File: config.mk
export PLATFORM = asap7
export DESIGN_NAME = tmac_tx_sched
export DESIGN_NICKNAME = d
export VERILOG_FILES = /design/src/rtl/tmac_tx_sched.sv
export SDC_FILE = /design/constraint.sdc
export NUM_CORES = 1
export LEC_CHECK = 0
export BUFFER_PORTS_ARGS = -buffer_cell BUFx4_ASAP7_75t_R
export CORE_MARGIN = 1
export CORE_UTILIZATION = 30
export CORNER = BC
export DETAILED_ROUTE_END_ITERATION = 16
export PLACE_DENSITY = 0.51
export SETUP_SLACK_MARGIN = 40.0
export SYNTH_ARGS = -nofsm -noshare
export SYNTH_HDL_FRONTEND = slang
export SYNTH_SLANG_ARGS = --single-unit
File: constraint.sdc
# times in ps, capacitances in fF
create_clock -name clk125m -period 380 [get_ports clk125m]
set_input_delay 38 -clock clk125m [delete_from_list [all_inputs] [get_ports clk125m]]
set_output_delay 38 -clock clk125m [all_outputs]
set_load 2 [all_outputs]
File: src/rtl/tmac_tx_sched.sv
`default_nettype none
// +----------------------------------------------------------------------------+
// | Module      : tmac_tx_sched                                                |
// | Description : Three-channel TMAC transmit scheduler. Arbitrates the        |
// |               per-channel frame-ready flags, times each frame from its     |
// |               latched length, enforces the inter-packet gap and pulses a   |
// |               per-channel acknowledge on completion or discard.            |
// | Options     : TMAC_SCHED_STRICT_PRI_EN - fixed priority ch0 > ch1 > ch2    |
// |               (undefined: round robin starting at rr_ptr)                  |
// | Revision    : 1.0 - initial release                                        |
// +----------------------------------------------------------------------------+
module tmac_tx_sched #(
  parameter int LEN_W  = 10,
  parameter int CH_NUM = 3
) (
  input  logic              clk125m,
  input  logic              rst,
  input  logic [CH_NUM-1:0] pkt_com,
  input  logic [CH_NUM-1:0] rdi_en,
  input  logic [LEN_W-1:0]  tpkt_length0,
  input  logic [LEN_W-1:0]  tpkt_length1,
  input  logic [LEN_W-1:0]  tpkt_length2,
  input  logic [3:0]        ipg_th,
  output logic [CH_NUM-1:0] grant,
  output logic              tx_en,
  output logic              tx_sop,
  output logic              tx_eop,
  output logic [LEN_W-1:0]  tx_cnt,
  output logic [CH_NUM-1:0] pkt_ack,
  output logic              busy
);

  localparam logic [1:0]       S_IDLE    = 2'd0;
  localparam logic [1:0]       S_SEND    = 2'd1;
  localparam logic [1:0]       S_IPG     = 2'd2;
  localparam logic [LEN_W-1:0] c_LEN_ONE = {{(LEN_W-1){1'b0}}, 1'b1};
  localparam logic [CH_NUM-1:0] c_CH_ONE = {{(CH_NUM-1){1'b0}}, 1'b1};

  logic [1:0]        r_state, w_state_nxt;
  logic [1:0]        r_win;
  logic [LEN_W-1:0]  r_len_q;
  logic [3:0]        r_ipg_cnt;
  logic [CH_NUM-1:0] r_grant, r_pkt_ack;
  logic              r_tx_en, r_tx_sop, r_tx_eop, r_busy;
  logic [LEN_W-1:0]  r_tx_cnt;

  logic [CH_NUM-1:0] w_elig;
  logic              w_found;
  logic [1:0]        w_win;
  logic [LEN_W-1:0]  w_len_sel;
  logic [3:0]        w_ipg_g;
  logic              w_grant_now;
  logic [1:0]        w_win_nxt;
  logic [LEN_W-1:0]  w_len_nxt;
  logic [CH_NUM-1:0] w_grant_nxt, w_pkt_ack_nxt;
  logic              w_tx_en_nxt, w_tx_sop_nxt, w_tx_eop_nxt, w_busy_nxt;
  logic [LEN_W-1:0]  w_tx_cnt_nxt;

  assign w_elig      = pkt_com & rdi_en;
  assign w_found     = |w_elig;
  // An ipg_th of 0 still yields one gap cycle.
  assign w_ipg_g     = (ipg_th == 4'd0) ? 4'd1 : ipg_th;
  assign w_grant_now = (r_state == S_IDLE) && w_found;

`ifdef TMAC_SCHED_STRICT_PRI_EN
  // Fixed priority winner: lowest channel index wins.
  always_comb begin
    w_win = 2'd0;
    if (w_elig[0])      w_win = 2'd0;
    else if (w_elig[1]) w_win = 2'd1;
    else if (w_elig[2]) w_win = 2'd2;
  end
`else
  logic [1:0] r_rr_ptr;

  // Round-robin winner: search starts at rr_ptr and wraps 0->1->2->0.
  always_comb begin
    w_win = 2'd0;
    case (r_rr_ptr)
      2'd1: begin
        if (w_elig[1])      w_win = 2'd1;
        else if (w_elig[2]) w_win = 2'd2;
        else if (w_elig[0]) w_win = 2'd0;
      end
      2'd2: begin
        if (w_elig[2])      w_win = 2'd2;
        else if (w_elig[0]) w_win = 2'd0;
        else if (w_elig[1]) w_win = 2'd1;
      end
      default: begin
        if (w_elig[0])      w_win = 2'd0;
        else if (w_elig[1]) w_win = 2'd1;
        else if (w_elig[2]) w_win = 2'd2;
      end
    endcase
  end

  // Pointer moves past the winner on every grant or zero-length discard.
  always_ff @(posedge clk125m) begin
    if (rst)              r_rr_ptr <= 2'd0;
    else if (w_grant_now) r_rr_ptr <= (w_win == 2'd2) ? 2'd0 : w_win + 2'd1;
  end
`endif

  // Length of the candidate winner, sampled only at grant time.
  always_comb begin
    case (w_win)
      2'd1:    w_len_sel = tpkt_length1;
      2'd2:    w_len_sel = tpkt_length2;
      default: w_len_sel = tpkt_length0;
    endcase
  end

  // State register.
  always_ff @(posedge clk125m) begin
    if (rst) r_state <= S_IDLE;
    else     r_state <= w_state_nxt;
  end

  // Next-state logic; a zero-length frame skips SEND and goes straight to IPG.
  always_comb begin
    w_state_nxt = r_state;
    case (r_state)
      S_IDLE: if (w_found) w_state_nxt = (w_len_sel == '0) ? S_IPG : S_SEND;
      S_SEND: if (r_tx_cnt == r_len_q - c_LEN_ONE) w_state_nxt = S_IPG;
      S_IPG:  if (r_ipg_cnt <= 4'd1) w_state_nxt = S_IDLE;
      default: w_state_nxt = S_IDLE;
    endcase
  end

  // Next output values, computed from the next state so every output is registered.
  always_comb begin
    w_win_nxt     = w_grant_now ? w_win : r_win;
    w_len_nxt     = w_grant_now ? w_len_sel : r_len_q;
    w_tx_en_nxt   = (w_state_nxt == S_SEND);
    w_tx_sop_nxt  = w_grant_now && (w_state_nxt == S_SEND);
    w_tx_cnt_nxt  = '0;
    if (r_state == S_SEND && w_state_nxt == S_SEND) w_tx_cnt_nxt = r_tx_cnt + c_LEN_ONE;
    w_tx_eop_nxt  = w_tx_en_nxt && (w_tx_cnt_nxt == w_len_nxt - c_LEN_ONE);
    w_grant_nxt   = w_tx_en_nxt ? (c_CH_ONE << w_win_nxt) : '0;
    w_pkt_ack_nxt = '0;
    if (r_state != S_IPG && w_state_nxt == S_IPG) w_pkt_ack_nxt = c_CH_ONE << w_win_nxt;
    w_busy_nxt    = (w_state_nxt != S_IDLE);
  end

  // Frame context, gap counter and output registers.
  always_ff @(posedge clk125m) begin
    if (rst) begin
      r_win     <= 2'd0;
      r_len_q   <= '0;
      r_ipg_cnt <= 4'd0;
      r_grant   <= '0;
      r_tx_en   <= 1'b0;
      r_tx_sop  <= 1'b0;
      r_tx_eop  <= 1'b0;
      r_tx_cnt  <= '0;
      r_pkt_ack <= '0;
      r_busy    <= 1'b0;
    end else begin
      r_win   <= w_win_nxt;
      r_len_q <= w_len_nxt;
      if (r_state != S_IPG && w_state_nxt == S_IPG) r_ipg_cnt <= w_ipg_g;
      else if (r_state == S_IPG)                    r_ipg_cnt <= r_ipg_cnt - 4'd1;
      r_grant   <= w_grant_nxt;
      r_tx_en   <= w_tx_en_nxt;
      r_tx_sop  <= w_tx_sop_nxt;
      r_tx_eop  <= w_tx_eop_nxt;
      r_tx_cnt  <= w_tx_cnt_nxt;
      r_pkt_ack <= w_pkt_ack_nxt;
      r_busy    <= w_busy_nxt;
    end
  end

  assign grant   = r_grant;
  assign tx_en   = r_tx_en;
  assign tx_sop  = r_tx_sop;
  assign tx_eop  = r_tx_eop;
  assign tx_cnt  = r_tx_cnt;
  assign pkt_ack = r_pkt_ack;
  assign busy    = r_busy;

endmodule
`default_nettype wire
==> results of run 1 <==
-- final cells by class --
cell class	count	area, um2	area share
timing repair buffer	71	7.100	0.1405
multi-input combinational	238	26.65	0.5276
tap	84	2.449	0.04848
sequential	39	11.37	0.2251
inverter	33	1.443	0.02857
clock inverter	1	0.1166	0.002309
clock buffer	7	1.385	0.02742
-- registers in the layout (all words and copies together), names as in the netlist --
name / cells
grant: 3
busy: 1
tx_cnt: 10
r_rr_ptr: 2
pkt_ack: 3
tx_sop: 1
tx_eop: 1
r_len_q: 10
r_win: 2
r_ipg_cnt: 4
r_state: 2
-- worst max-delay path, delay by kind of cell (launching register included) --
family          cells  cell delay [ps]
simple gates        6              170
xor+xnor            3               67
flops               1               46
compound gates      1               38
-- synth_stat cells (all sizes together) (8+ instances only) --
cell	n
OA21	12
NAND2	14
AO221	8
AOI21	8
XNOR2	26
AND3	29
AO21	16
AND2	27
AO22	10
OR3	18
OR4	12
BUF	15
DFFHQN	39
INV	33
NOR2	16
-- through the flow --
stage          hold WS, ps  instance area [um2]  power, mW  setup WS (ps)
3_3_place_gp         48.38                48.76     0.4509          32.02
5_1_grt              7.045                50.52     0.6320          39.75
2_1_floorplan        42.67                40.52     0.4097          56.48
6_report             9.344                50.52     0.6124          49.12
3_5_place_dp         48.68                48.76     0.4519          28.12
4_1_cts              8.730                50.26     0.6132          44.12
-- power breakdown --
| part | leakage, nW | total [mW] | internal (mW) | switching [mW] |
|---|---|---|---|---|
| Combinational | 25.4 | 0.261 | 0.140 | 0.121 |
| Sequential | 6.36 | 0.187 | 0.175 | 0.0118 |
| Clock | 1.39 | 0.165 | 0.104 | 0.0611 |
| Total | 33.2 | 0.612 | 0.419 | 0.194 |
-- routing by layer --
layer	GRT usage	up-vias	wire, um	share of wire
M6	0	0	3	0.0033
M1	-	1274	-	-
M5	0.01965	4	27	0.030
M7	0	-	0	0
M3	0.1207	155	417	0.46
M4	0.02449	32	80	0.088
M2	0.1438	1604	383	0.42
-- final timing paths --
path	to	startpoint	cells after the start	slack [ps]
worst max-delay path	tx_eop	r_len_q[3]	10	49
worst max register to register	tx_eop	r_len_q[3]	10	49
worst min register to register	r_ipg_cnt[1]	r_ipg_cnt[1]	2	49
worst min-delay path	r_ipg_cnt[1]	rst	2	9
-- logic make-up (layout without fill, tap and decap cells) --
family,after synthesis,in the layout,synth area share
AND/OR/NAND/NOR,133,133,0.3087
AO/OA/AOI/OAI,76,76,0.2299
buffers and inverters,48,112,0.06585
flip-flops,39,39,0.2807
XOR/XNOR,29,29,0.1148
-- placed cells by master, fill, tap and decap left out, types with 2 or more instances in the layout --
cell      instances
NOR2x1           16
XOR2x2            3
AOI221x1          2
AO21x1           15
INVx1            33
NOR3x1            2
AOI21x1           8
AND2x2           26
AO221x1           7
AOI22x1           2
BUFx3            10
OR3x2             2
OR3x1            16
AND4x1            4
NAND2x1          14
OA211x2           5
AND3x1           29
OR5x1             3
DFFHQNx1         39
BUFx4            66
OA21x2           12
OAI21x1           5
OR2x2             4
BUFx24            2
AOI211x1          3
OR4x1            11
XNOR2x2          26
AO22x1           10
-- timing repair --
item / in CTS / in global routing
gates resized for setup: 0 / 4
setup endpoints to repair: 0 / 1
setup buffers: 0 / 1
==> impl_metrics.tcl, run 1 <==
set metrics [dict create \
    startpoint_type "flop" \
    outcome "finished, final reports clean" \
    gr-total-overflow 0 \
    die-area_um2 185.5 \
    fmax_ghz 3.022 \
    firstDrtPassIters 4 \
    fin_crit_ps 330.9 \
    finalWirelength_um 912 \
    synth.net_count 367 \
    syn2layout_area_growth_pct 24.68 \
    ir_worst_vdd_uv 2894 \
    diodes 0 \
    drt-wirelength-per-cell_um 1.928 \
    post-route-util 0.3855 \
    coreArea_um2 131.0 \
    clk_path_buf_depth 2 \
    cp-end-kind "flop" \
    critPathMaxStageDelay_ps 46 \
    hpwl_um 755.1 \
    clk_latency_ps 44 \
    tightest_slew_ps 74.18 \
    ctsHoldBuffers 0 \
    postSynthCellCount 325 \
    num_rows 42 \
    rsz0062_at_grt "no" \
    cap_violations 0 \
    async_flop_share 0 \
    ys_ff_latch 39 \
    clkSinkCount 39 \
    max_slew_margin 0.7682 \
    drive_gt1_frac 0.4293 \
    grt_pass1_vias 3017 \
    synth_flop_cell "DFFHQNx1" \
    n_fill_cell 649 \
    yosys.area.top_type "DFFHQNx1" \
    drt_iter0_drc 61 \
    fin_nets 430 \
    synth_area_per_cell_um2 0.1247 \
    worstPathCellList "AND4x2 > AND3x1 > XNOR2x2 > OR5x1 > OA211x2 > AND2x2 > XNOR2x2 > XNOR2x2 > AND4x1 > AND5x2" \
    yosysWarningCount 1 \
    fin_cells 473 \
    finalHoldViolCount 0 \
    synth_top_area_frac 0.2807 \
    yosys.cell_types.count 37 \
    maxSlewViolCount 0 \
    routabilityCongestion 0.5509 \
    cts_made_buffers 5 \
    start_util 0.3092 \
    grt_max_degree 28 \
    cp_max_fo 14 \
    viasPerCell 6.488 \
    final_antenna_net_count 0 \
    cts_root_buf "BUFx4" \
    power_density_nw_per_um2 12120 \
    die_y_um 13.62 \
    netlist_area_um2 40.52 \
    track_usage 0.06318 \
    cts_tree "done" \
    hp-class "input port to flop" \
    ioPinCount 62 \
    setup_viol 0 \
    path_class "flop to flop" \
    fin_crit_sh 0.8707 \
    num_vias 3069 \
    yosys-top-cells-area "DFFHQNx1 28%, XNOR2x2 10%, AND3x1 6.3%" \
    crit_top_cell "XNOR2x2" \
    cp_data_arrival_time_ps 368 \
    htreeDepth 2 \
    io_buffers 61 \
    dpl.cell_count 464 \
    die_w_um 13.62 \
    crit_slowest_cell "DFFHQNx1" \
    cp.required_ps 417 \
    clk_pin_slew_ps 19 \
    drc 0 \
    grt_pass1_wl_um 1467 \
    setup_tns_ps 0 \
    seq_area_frac_synth 0.2807 \
    p_leak_nw 33.15 \
    skew_ps 3.173 \
]
No activity file was read; power rests on OpenSTA's default activity.
==> inputs of run 2 (changes only) <==
--- a/config.mk
+++ b/config.mk
@@ -5,12 +5,12 @@
 export SDC_FILE = /design/constraint.sdc
 export NUM_CORES = 1
 export LEC_CHECK = 0
-export BUFFER_PORTS_ARGS = -buffer_cell BUFx4_ASAP7_75t_R
 export CORE_MARGIN = 1
 export CORE_UTILIZATION = 30
 export CORNER = BC
 export DETAILED_ROUTE_END_ITERATION = 16
-export PLACE_DENSITY = 0.51
+export DONT_BUFFER_PORTS = 1
+export PLACE_DENSITY = 0.47
 export SETUP_SLACK_MARGIN = 40.0
 export SYNTH_ARGS = -nofsm -noshare
 export SYNTH_HDL_FRONTEND = slang
==> constraint.sdc (replaced) <==
# times in ps, capacitances in fF
create_clock -name clk125m -period 380 [get_ports clk125m]
set_input_delay 76 -clock clk125m [delete_from_list [all_inputs] [get_ports clk125m]]
set_output_delay 76 -clock clk125m [all_outputs]
set_load 2 [all_outputs]
==> run 2 against run 1 <==
Compared with the run above: cell count shrank 13%; clock power is 33% lower; maximum frequency about the same; count of clock-buffer cells in the layout shrank 1; sequential power hardly changed; die area unchanged; register-to-register slack about the same; worst hold slack gained 15 ps; first-iteration DRC count rose by 72%; utilization decreased by 5.2 points; final area down 14%; global-route usage shrank 0.086 points; critical path type unchanged; largest cell class unchanged; largest power group unchanged.
==> impl_metrics.tcl, run 2 (same netlist as run 1, synthesis figures left out) <==
set metrics [dict create \
    grt_max_degree 27 \
    max_slew_margin 0.7893 \
    ctsHoldBuffers 0 \
    die_y_um 13.62 \
    track_usage 0.06233 \
    num_vias 2899 \
    io_buffers 0 \
    tightest_slew_ps 67.43 \
    ioPinCount 62 \
    post-route-util 0.3333 \
    num_rows 42 \
    start_util 0.3092 \
    cp_max_fo 13 \
    fin_crit_ps 331.1 \
    r2r_setup_slack_ps 49 \
    placed_area_um2 42.46 \
    startpoint_type "flop" \
    path_class "flop to flop" \
    coreArea_um2 131.0 \
    cts_root_buf "BUFx4" \
    fin_crit_sh 0.8712 \
    dpl.cell_count 402 \
    die-area_um2 185.5 \
    skew_ps 2.764 \
    grt_pass1_wl_um 1413 \
    clk_pin_slew_ps 19 \
    rr_endpoint "tx_eop" \
    setup_tns_ps 0 \
    final_antenna_net_count 0 \
    finalInstanceArea_um2 43.68 \
    die_w_um 13.62 \
    hpwl_um 764.7 \
    grt_pass1_vias 2743 \
    layout.cells.most_common "DFFHQNx1" \
    reg2reg_depth 10 \
    rsz0062_at_grt "no" \
    clk_path_buf_depth 2 \
    p_total_mw 0.5336 \
    cp_data_arrival_time_ps 366 \
    cts_tree "done" \
    hp-class "input port to flop" \
    hold_end "r_ipg_cnt[1]" \
    clk_latency_ps 43 \
    drive_gt1_frac 0.3191 \
    outcome "finished, final reports clean" \
    ir_worst_vdd_uv 2640 \
    layout_common_cells "39 x DFFHQNx1, 33 x INVx1, 29 x AND3x1, 26 x AND2x2, 26 x XNOR2x2" \
    fmax_ghz 3.021 \
    finalHoldViolCount 0 \
    syn2layout_area_growth_pct 7.808 \
    gr-total-overflow 0 \
    drt-wirelength-per-cell_um 2.276 \
    clkSinkCount 39 \
    htreeDepth 2 \
    fin_nets 370 \
    setup_viol 0 \
    drc 0 \
    viasPerCell 7.019 \
    cp-end-kind "flop" \
    regToRegStartpoint "r_len_q[2]" \
    cap_violations 0 \
    drt_iter0_drc 105 \
    hold_path.startpoint "rst" \
    cts_made_buffers 5 \
    fin_cells 413 \
    finalWirelength_um 940 \
    n_fill_cell 662 \
    firstDrtPassIters 3 \
    power_density_nw_per_um2 12210 \
    cp.required_ps 415 \
    p_leak_nw 27.39 \
    routabilityCongestion 0.5645 \
    hold_depth 1 \
    diodes 0 \
    maxSlewViolCount 0 \
]
## run 2: worst max-delay path by stage
| stage | from | to | slack (ps) | cells after the start |
|---|---|---|---|---|
| final | r_len_q[2] | tx_eop | 49 | 10 |
| after global routing | r_rr_ptr[0] | tx_eop | 41 | 10 |
| after CTS | r_len_q[2] | tx_eop | 44 | 10 |
| after detailed placement | pkt_com[1] | tx_eop | 17 | 10 |
| after global placement | pkt_com[1] | tx_eop | 19 | 10 |
| after floorplan | rdi_en[0] | tx_eop | 37 | 11 |
## run 2: final cells by class
| class | count | area (um2) | area share |
|---|---|---|---|
| sequential | 39 | 11.37 | 0.2603 |
| clock buffer | 6 | 0.7436 | 0.01702 |
| inverter | 33 | 1.443 | 0.03304 |
| clock inverter | 2 | 0.1750 | 0.004005 |
| timing repair buffer | 11 | 0.9914 | 0.02270 |
| multi-input combinational | 238 | 26.51 | 0.6068 |
| tap | 84 | 2.449 | 0.05607 |
## run 2: layer usage
metal / vias to the layer above / global-route usage / wire [um] / part of all wire
M7: - / 0 / 0 / 0
M6: 0 / 0 / 0 / 0
M5: 0 / 0.01805 / 39 / 0.041
M4: 34 / 0.02624 / 92 / 0.098
M3: 153 / 0.1197 / 422 / 0.45
M2: 1557 / 0.1404 / 386 / 0.41
M1: 1155 / - / - / -
## run 2: repair_timing
action	CTS	global route
setup buffers	0	3
setup endpoints to repair	1	1
gates resized for setup	1	1
hold endpoints to repair	0	0
## run 2: stage by stage
step,worst slack [ps],hold slack [ps]
floorplan,37.24,46.08
global placement,18.58,48.06
detailed placement,16.57,48.36
CTS,43.81,23.54
global route,41.41,22.68
finish,48.95,24.28
## run 2: worst max-delay path, stage by stage, from the launching register on
cell	delay, ps
DFFHQNx1	48
AND4x2	40
AND3x1	25
XNOR2x2	27
OR5x1	31
OA211x2	36
BUFx4f	26
OAI21x1	8
AND5x1	31
AO211x2	19
AND5x2	28
## run 2: where the power goes
part	internal [mW]	switching, mW	leakage (nW)
registers	0.175	0.0128	6.36
clock network	0.0529	0.0585	0.739
logic	0.120	0.114	20.3
